<file path="src/rtl/dir_enable_init_seq.sv">
// Post-reset enable sequencer: SFER, CASER0/1/3 and MRHER register writes.
// Define DIR_INIT_READBACK_EN to verify every write with a read-back.
`timescale 1ns/1ps
module dir_enable_init_seq #(
  parameter int          NUM_SF      = 4,
  parameter int          NUM_CAIU    = 40,
  parameter int          NUM_BAIU    = 0,
  parameter int          NUM_MRH     = 2,
  parameter int          HOLD_CYCLES = 200,
  parameter int          ACK_TIMEOUT = 255,
  parameter logic [11:0] ADDR_SFER   = 12'h040,
  parameter logic [11:0] ADDR_CASER0 = 12'h080,
  parameter logic [11:0] ADDR_CASER1 = 12'h084,
  parameter logic [11:0] ADDR_CASER3 = 12'h08C,
  parameter logic [11:0] ADDR_MRHER  = 12'h0C0
) (
  input  logic        clk,
  input  logic        rst_n,
  input  logic        start,
  output logic        reg_req,
  output logic        reg_we,
  output logic [11:0] reg_addr,
  output logic [31:0] reg_wdata,
  input  logic        reg_ack,
  input  logic [31:0] reg_rdata,
  output logic        busy,
  output logic        done,
  output logic        err,
  output logic [2:0]  err_code
);

`ifdef DIR_INIT_READBACK_EN
  typedef enum logic [2:0] {
    S_IDLE, S_HOLD, S_WR, S_RD, S_NEXT, S_DONE, S_ERR
  } state_e;
`else
  typedef enum logic [2:0] {
    S_IDLE, S_HOLD, S_WR, S_NEXT, S_DONE, S_ERR
  } state_e;
`endif

  localparam int N_CAIU0 = (NUM_CAIU > 32) ? 32 : NUM_CAIU;
  localparam int N_CAIU1 = (NUM_CAIU > 32) ? NUM_CAIU - 32 : 0;
  localparam logic [15:0] HOLD_LAST = 16'(HOLD_CYCLES - 1);
  localparam logic [15:0] ACK_LAST  = 16'(ACK_TIMEOUT - 1);

  function automatic logic [31:0] ones(input int n);
    logic [31:0] r;
    if (n >= 32)     r = '1;
    else if (n <= 0) r = '0;
    else             r = (32'h1 << n) - 32'h1;
    return r;
  endfunction

  function automatic logic [11:0] step_addr(input logic [2:0] s);
    logic [11:0] r;
    r = ADDR_MRHER;
    case (s)
      3'd0:    r = ADDR_SFER;
      3'd1:    r = ADDR_CASER0;
      3'd2:    r = ADDR_CASER1;
      3'd3:    r = ADDR_CASER3;
      default: r = ADDR_MRHER;
    endcase
    return r;
  endfunction

  function automatic logic [31:0] step_data(input logic [2:0] s);
    logic [31:0] r;
    r = '0;
    case (s)
      3'd0:    r = ones(NUM_SF);
      3'd1:    r = ones(N_CAIU0);
      3'd2:    r = ones(N_CAIU1);
      3'd3:    r = ones(NUM_BAIU);
      default: r = ones(NUM_MRH);
    endcase
    return r;
  endfunction

  // Skipped steps fold into the same NEXT cycle, so they cost nothing.
  function automatic logic [2:0] step_after(input logic [2:0] s);
    logic [2:0] n;
    n = s + 3'd1;
    if (n == 3'd2 && NUM_CAIU <= 32) n = 3'd3;
    if (n == 3'd3 && NUM_BAIU == 0)  n = 3'd4;
    return n;
  endfunction

  state_e      state_q;
  logic [2:0]  step_q;
  logic [2:0]  step_d;
  logic [2:0]  go_step_d;
  logic        go_d;
  logic [15:0] cnt_q;
  logic        req_q;
  logic        we_q;
  logic [11:0] addr_q;
  logic [31:0] wdata_q;
  logic        busy_q;
  logic        done_q;
  logic        err_q;
  logic [2:0]  ecode_q;
  logic        rd_go;

`ifdef DIR_INIT_READBACK_EN
  logic rd_pend_q;
  logic rb_bad;
  assign rd_go  = rd_pend_q;
  // wdata_q is exactly the low-N ones mask of the step under check
  assign rb_bad = (reg_rdata & wdata_q) != wdata_q;
`else
  logic unused_rdata;
  assign rd_go        = 1'b0;
  assign unused_rdata = ^reg_rdata;
`endif

  always_comb begin
    step_d    = step_after(step_q);
    go_d      = 1'b0;
    go_step_d = 3'd0;
    unique case (state_q)
      S_IDLE, S_DONE, S_ERR: go_d = start;
      S_HOLD: go_d = (cnt_q == HOLD_LAST);
      S_NEXT: begin
        go_d      = !rd_go && (step_d <= 3'd4);
        go_step_d = step_d;
      end
      default: go_d = 1'b0;
    endcase
  end

  always_ff @(posedge clk) begin
    if (!rst_n) begin
      state_q <= S_IDLE;
      step_q  <= '0;
      cnt_q   <= '0;
      req_q   <= 1'b0;
      we_q    <= 1'b0;
      addr_q  <= '0;
      wdata_q <= '0;
      busy_q  <= 1'b0;
      done_q  <= 1'b0;
      err_q   <= 1'b0;
      ecode_q <= '0;
`ifdef DIR_INIT_READBACK_EN
      rd_pend_q <= 1'b0;
`endif
    end else if (go_d) begin
      state_q <= S_WR;
      step_q  <= go_step_d;
      cnt_q   <= '0;
      req_q   <= 1'b1;
      we_q    <= 1'b1;
      addr_q  <= step_addr(go_step_d);
      wdata_q <= step_data(go_step_d);
      busy_q  <= 1'b1;
      done_q  <= 1'b0;
      err_q   <= 1'b0;
      ecode_q <= '0;
`ifdef DIR_INIT_READBACK_EN
      rd_pend_q <= 1'b0;
`endif
    end else begin
      unique case (state_q)
        S_IDLE: begin
          state_q <= S_HOLD;
          busy_q  <= 1'b1;
          cnt_q   <= '0;
        end
        S_HOLD: cnt_q <= cnt_q + 16'd1;
        S_WR: begin
          if (reg_ack && req_q) begin
            req_q   <= 1'b0;
            state_q <= S_NEXT;
`ifdef DIR_INIT_READBACK_EN
            rd_pend_q <= 1'b1;
`endif
          end else if (cnt_q == ACK_LAST) begin
            req_q   <= 1'b0;
            state_q <= S_ERR;
            busy_q  <= 1'b0;
            err_q   <= 1'b1;
            ecode_q <= step_q;
          end else begin
            cnt_q <= cnt_q + 16'd1;
          end
        end
`ifdef DIR_INIT_READBACK_EN
        S_RD: begin
          if (reg_ack && req_q) begin
            req_q <= 1'b0;
            if (rb_bad) begin
              state_q <= S_ERR;
              busy_q  <= 1'b0;
              err_q   <= 1'b1;
              ecode_q <= step_q;
            end else begin
              state_q   <= S_NEXT;
              rd_pend_q <= 1'b0;
            end
          end else if (cnt_q == ACK_LAST) begin
            req_q   <= 1'b0;
            state_q <= S_ERR;
            busy_q  <= 1'b0;
            err_q   <= 1'b1;
            ecode_q <= step_q;
          end else begin
            cnt_q <= cnt_q + 16'd1;
          end
        end
`endif
        S_NEXT: begin
`ifdef DIR_INIT_READBACK_EN
          if (rd_go) begin
            state_q <= S_RD;
            req_q   <= 1'b1;
            we_q    <= 1'b0;
            cnt_q   <= '0;
          end else
`endif
          begin
            state_q <= S_DONE;
            busy_q  <= 1'b0;
            done_q  <= 1'b1;
          end
        end
        default: state_q <= state_q;
      endcase
    end
  end

  assign reg_req   = req_q;
  assign reg_we    = we_q;
  assign reg_addr  = addr_q;
  assign reg_wdata = wdata_q;
  assign busy      = busy_q;
  assign done      = done_q;
  assign err       = err_q;
  assign err_code  = ecode_q;

endmodule
</file>
<file path="config.mk">
export PLATFORM = asap7
export DESIGN_NAME = dir_enable_init_seq
export DESIGN_NICKNAME = d
export VERILOG_FILES = /design/src/rtl/dir_enable_init_seq.sv
export SDC_FILE = /design/constraint.sdc
export NUM_CORES = 1
export LEC_CHECK = 0
export BUFFER_PORTS_ARGS = -buffer_cell BUFx2_ASAP7_75t_R
export CELL_PAD_IN_SITES_DETAIL_PLACEMENT = 0
export CELL_PAD_IN_SITES_GLOBAL_PLACEMENT = 1
export CORE_ASPECT_RATIO = 1.75
export CORE_MARGIN = 1
export CORE_UTILIZATION = 38
export CORNER = BC
export CTS_BUF_LIST = BUFx16f_ASAP7_75t_R
export DETAILED_ROUTE_END_ITERATION = 8
export PLACE_DENSITY = 0.85
export SETUP_SLACK_MARGIN = 15.0
export SLEW_MARGIN = 20
export SYNTH_ARGS = -nofsm -noshare
export SYNTH_HDL_FRONTEND = slang
export SYNTH_SLANG_ARGS = --single-unit
export TNS_END_PERCENT = 30
</file>
<file path="constraint.sdc">
# times in ps, capacitances in fF
create_clock -name clk -period 250 [get_ports clk]
set_clock_uncertainty 10 [all_clocks]
set_input_delay 25 -clock clk [delete_from_list [all_inputs] [get_ports clk]]
set_output_delay 25 -clock clk [all_outputs]
set_load 0.5 [all_outputs]
</file>
==> impl_results.md, run 1 <==
- Post-synthesis simple-gate area fraction: 0.2381
- Gr usage total: 0.06310
- Crit path largest cell delay: 47 ps
- FP Rows: 44
- HPWL Detailed: 501.3 um
- Wl on M2: 194 um
- Yosys warns: 1
- Largest net degree at the start of global routing: 26
- Library cells used by synthesis: 38
- Setup crit end kind: flop
- Worst-path cell chain: OR4x2 -> OR4x1 -> OR4x1 -> NAND2x1 -> OA211x2
- Xor/xnor share of the synthesized area: 0.01520
- VDD IR max: 0.005342 V
- Grt ovf: 0
- Vias per inst: 5.884
- CTS max path bufs: 2
- Synth Area per Inst: 0.1190 um2
- Number of global-route vias before repair: 2198
- CP bufs+invs: 0
- Share of cells above drive strength 1: 0.4207
- Critical path startpoint category: flop
- Pre-antenna DRT Iters: 3
- CTS tree: built
- Hold crit path type: in -> reg
- Max Freq: 4527 MHz
- CP Max Fanout: 7
- Slew margin rel.: 0.6964
- Worst-Margin Slew: 97.17 ps
- Critical Path RT: 261 ps
- WP data arrival: 232 ps
- Port bufs: 46
- Post-synthesis register bit count: 36
- Final Cycle Share: 0.8836
- FFs w/ async S/R, synth: 0
- Initial DRC Count: 62
- First-pass GRT wire length: 998 um
- Setup TNS: 0 ps
- RSZ-0062 raised after global routing: false
- Hold_buf cts: 0
- Area growth, synth to finish: 16.03%
- Complex-gate fraction of the synthesized area: 0.2372
- Synth top area share: 0.3316
- Final Max Tran Viols: 0
- DRT antenna net count: 0
- Nets: 325
- Critical path's slowest cell: OR4x1
- Worst skew pair latency: 31 ps
- Die height: 14.07 um
- Sequential share of the synthesized area: 0.3316
- Family with the most delay on the worst path: simple AND/OR/NAND/NOR gates
- Worst Hold Depth: 2
- Final worst slack: 29.10 ps
- Die W: 8.899 um
- Fin crit period: 220.9 ps
- Post-synth top area cell: DFFHQNx1
- Avg WL per Cell: 1.635 um
- Num CTS Buffers: 5
- Area contributors post-synth: DFFHQNx1 (33%), BUFx2 (9.7%), OA211x2 (7.7%)
- Cell Pwr Density: 25620 mW/mm2
- Pleak: 23.90 nW
- DRC Markers: 0
- Main synth FF type: DFFHQNx1
- Place WS: 27.73 ps
- Outcome: complete, no violations
- Initial Util: 0.3885
- Worst-case reg-to-reg path depth: 5
- Clock transition at path regs: 8 ps
- Hold violation count in the final report: 0
- H-tree levels: 2
- Routed WL: 618 um
- Max-cap violation count: 0
- Post-CTS Setup Repair Bufs: 0
- M4 routed WL: 50 um
- Clock sink count: 36
- # setup viols final: 0
- Most frequent CP cell: OR4x1
- Placeable Area: 81.47 um2
- Ports: 88
- Via count: 2224
- Largest family of logic cells by synthesized area: simple AND/OR/NAND/NOR gates
- Mapped cell area: 31.65 um2
- Antenna diodes: 0
- Mapped Cells: 266
- Root Buffer: BUFx16f
- Resize count post-CTS: 0
- CP Depth: 5
- Adder-cell area share of the yosys netlist: 0
- Top Layer Used: M5
- Routed wl M3: 345 um
- Critical path class: reg -> reg
- Die ar.: 125.2 um2
- GPL Wtd Cong: 0.4929
through the flow:
step	util	hold WS, ps	instances	instance area [um2]	power, mW
after floorplan	-	29.09	274	32.00	0.6424
after global placement	0.4293	30.45	370	34.98	0.6693
after detailed placement	0.4293	30.82	370	34.98	0.6697
after CTS	0.4508	9.843	378	36.73	0.9460
after global routing	0.4508	10.45	378	36.73	0.9730
final	0.4508	10.36	378	36.73	0.9411
where the power goes:
group | leakage [nW] | internal (mW) | switching (mW)
logic | 16.3 | 0.176 | 0.186
registers | 5.89 | 0.272 | 0.0297
clock network | 1.70 | 0.185 | 0.0926
sequential cells by signal, indices dropped and copies added, names as in the netlist:
register and count:
reg_req 1, err_code 3, busy 1, reg_addr 3, step_q 3, reg_we 1
done 1, reg_wdata 3, cnt_q 16, err 1, state_q 3
final cells by class:
cell class	count	area (um2)
clock buffers	5	1.604
fillers	471	44.75
well taps	88	2.566
flip-flops and latches	36	10.50
inverters	40	1.764
multi-input cells	141	15.53
repair buffers	56	4.228
clock inverters	3	0.1458
tie cells	9	0.3937
cells in the mapped netlist (all sizes together), types with 2 or more instances:
| library cell | number |
|---|---|
| AND2 | 5 |
| INV | 40 |
| NAND2 | 14 |
| AO221 | 2 |
| NOR2 | 2 |
| AND3 | 10 |
| AND5 | 3 |
| XNOR2 | 2 |
| OA21 | 16 |
| OAI21 | 6 |
| AND4 | 6 |
| OR4 | 9 |
| AOI211 | 2 |
| BUF | 48 |
| OR2 | 3 |
| NOR3 | 5 |
| OR5 | 3 |
| AOI21 | 2 |
| NAND3 | 3 |
| DFFHQN | 36 |
| OA211 | 21 |
| AO21 | 12 |
| OR3 | 9 |
| AO22 | 2 |
logic make-up (layout without fill, tap and decap cells):
group	Yosys count	count (layout)
AO/OA/AOI/OAI	66	66
XOR/XNOR	3	3
buffers and inverters	88	104
flip-flops	36	36
other	1	9
AND/OR/NAND/NOR	72	72
per-layer routing:
layer,vias up,GRT usage
M1,920,-
M2,1184,0.1070
M3,93,0.1482
M4,27,0.02202
M5,0,0.02603
M6,0,0
M7,-,0
worst paths after layout:
path,from,endpoint,slack (ps)
worst max register to register,cnt_q[6],err_code[1],29
worst max-delay path,cnt_q[6],err_code[1],29
worst min-delay path,rst_n,step_q[0],10
worst min register to register,err,err,31
worst reg2reg max path: stages (launching register included):
cell	delay, ps
DFFHQNx1	36
OR4x2	41
OR4x1	40
OR4x1	47
NAND2x1	16
OA211x2	21
placed cells by master, fill, tap and decap left out, types with 5 or more instances in the layout:
master,synthesis,layout
BUFx3,2,10
AND3x1,9,9
BUFx16f,0,5
OA211x2,21,21
NOR3x1,5,5
NAND2x1,14,14
OR3x1,6,6
INVx1,39,41
OR4x1,7,7
OA21x2,16,16
OAI21x1,6,6
TIELOx1,1,9
AND2x2,5,5
BUFx2,42,46
AO21x1,12,12
DFFHQNx1,36,36
(Power assumes the default switching activity.)
==> run 2: changes to the inputs <==
--- a/config.mk
+++ b/config.mk
@@ -10,11 +10,11 @@
 export CELL_PAD_IN_SITES_GLOBAL_PLACEMENT = 1
 export CORE_ASPECT_RATIO = 1.75
 export CORE_MARGIN = 1
-export CORE_UTILIZATION = 38
+export CORE_UTILIZATION = 25
 export CORNER = BC
 export CTS_BUF_LIST = BUFx16f_ASAP7_75t_R
 export DETAILED_ROUTE_END_ITERATION = 8
-export PLACE_DENSITY = 0.85
+export PLACE_DENSITY = 0.62
 export SETUP_SLACK_MARGIN = 15.0
 export SLEW_MARGIN = 20
 export SYNTH_ARGS = -nofsm -noshare
==> impl_results.md, run 2 (synthesis results as in run 1) <==
- Setup TNS: 0 ps (unchanged)
- Ports: 88 (unchanged)
- Max-cap violation count: 0 (unchanged)
- Largest net degree at the start of global routing: 26 (unchanged)
- Dpl cells: 391 (+5.7%)
- Register area: 10.50 um2 (unchanged)
- Die height: 16.88 um (+20%)
- Pleak: 23.98 nW (+0.32%)
- Final Cycle Share: 0.8873 (+0.003724)
- Port bufs: 46 (unchanged)
- Pre-antenna DRT Iters: 4 (+1)
- Area growth, synth to finish: 18.01%
- Slew margin rel.: 0.6960 (about the same)
- Routed WL: 672 um (+8.7%)
- Nets: 326 (+0.31%)
- GPL Wtd Cong: 0.4976 (+0.95%)
- Fill cells: 605 (+28%)
- Worst-Margin Slew: 97.29 ps (+0.1223 ps)
- Outcome: complete, no violations
- Most common cell after layout, fill and taps aside: BUFx2
- Die W: 10.51 um (+18%)
- Number of global-route vias before repair: 2150 (-2.2%)
- Max Freq: 4508 MHz (-0.42%)
- Most frequent cells in the layout: BUFx2 (46), INVx1 (40), DFFHQNx1 (36), OA211x2 (21), OA21x2 (16)
- Filler-free cell count of the finished design: 398 (+5.3%)
- Initial Util: 0.2561 (-0.1324)
- First-pass GRT wire length: 1066 um (+6.8%)
- Smallest hold slack: 11.30 ps (+0.9454 ps)
- Die ar.: 177.4 um2 (+42%)
- Largest Register: cnt_q
- Avg WL per Cell: 1.688 um (+3.3%)
- Worst skew pair latency: 31 ps (about the same)
- Hold crit path type: in -> reg
- FP Rows: 54 (+23%)
- CTS max path bufs: 2 (unchanged)
- Worst-case reg-to-reg path depth: 5 (unchanged)
- Fin crit period: 221.8 ps (+0.9310 ps)
- Vias per inst: 5.636 (-4.2%)
- Antenna diodes: 0 (unchanged)
- Worst Hold Depth: 2 (unchanged)
- H-tree levels: 2 (unchanged)
- Root Buffer: BUFx16f
- Gr usage total: 0.04708 (-0.01602)
- Final Max Tran Viols: 0 (unchanged)
- Final worst slack: 28.17 ps (-0.9310 ps)
- Placeable Area: 123.6 um2 (+52%)
- Hold violation count in the final report: 0 (unchanged)
- Initial DRC Count: 59 (-4.8%)
- Resize count post-CTS: 0 (unchanged)
- Share of cells above drive strength 1: 0.4241 (+0.003448)
- Clock transition at path regs: 8 ps (about the same)
- VDD IR max: 0.005585 V (+4.5%)
- Critical Path RT: 261 ps (about the same)
- RSZ-0062 raised after global routing: false
- Critical path class: reg -> reg
- HPWL Detailed: 545 um (+8.7%)
- # setup viols final: 0 (unchanged)
- DRC Markers: 0 (unchanged)
- Via count: 2243 (+0.85%)
- Cell Pwr Density: 25270 mW/mm2 (-1.4%)
- CP Max Fanout: 7 (unchanged)
- Num CTS Buffers: 5 (unchanged)
- WP data arrival: 233 ps (+2 ps)
- DRT antenna net count: 0 (unchanged)
- Pwr Total: 0.9439 mW (+0.30%)
- Footprint of the multi-input gates: 15.53 um2 (unchanged)
- Grt ovf: 0 (unchanged)
- Clock sink count: 36 (unchanged)
- Setup crit end kind: flop
- Place WS: 25.06 ps (-2.664 ps)
- Post-CTS Setup Repair Bufs: 0 (unchanged)
- Hold_buf cts: 0 (unchanged)
- Critical path startpoint category: flop
- Max reg flops: 16 (unchanged)
- CTS tree: built
-- run 2: power by group --
group          internal (mW)  switching, mW
sequential             0.272         0.0278
clock                  0.184         0.0905
combinational          0.179          0.191
total                  0.635          0.309
-- run 2: stage by stage --
step                      utilization  instance area, um2
after floorplan                     -               32.00
after global placement         0.2884               35.65
after detailed placement       0.2884               35.65
after CTS                      0.3022               37.35
after global routing           0.3022               37.35
final                          0.3022               37.35
-- run 2: worst max-delay path, cell delays in order, from the launching register on --
cell and delay, ps:
DFFHQNx1 36, OR4x2 40, OR4x1 38, OR4x1 48, NAND2x1 14, OA211x2 21
-- run 2: final timing paths --
check | from | end | slack, ps
setup / recovery | cnt_q[6] | err_code[1] | 28
hold reg to reg | err | err | 32
setup reg to reg | cnt_q[6] | err_code[1] | 28
hold / removal | rst_n | step_q[0] | 11
-- run 2: cell type report --
class	instances	share of cell area
Tie cell	9	0.01054
Tap cell	108	0.08431
Inverter	40	0.04723
Multi-Input combinational cell	141	0.4157
Timing Repair Buffer	57	0.1155
Clock inverter	2	0.002732
Sequential cell	36	0.2810
Clock buffer	5	0.04294
-- run 2: layer usage --
layer | up-vias | part of all wire | GRT usage | wire length (um)
M1 | 921 | - | - | -
M2 | 1184 | 0.32 | 0.08430 | 216
M3 | 111 | 0.57 | 0.1101 | 381
M4 | 27 | 0.071 | 0.01528 | 48
M5 | 0 | 0.037 | 0.01627 | 25
M6 | 0 | 0 | 0 | 0
M7 | - | 0 | 0 | 0
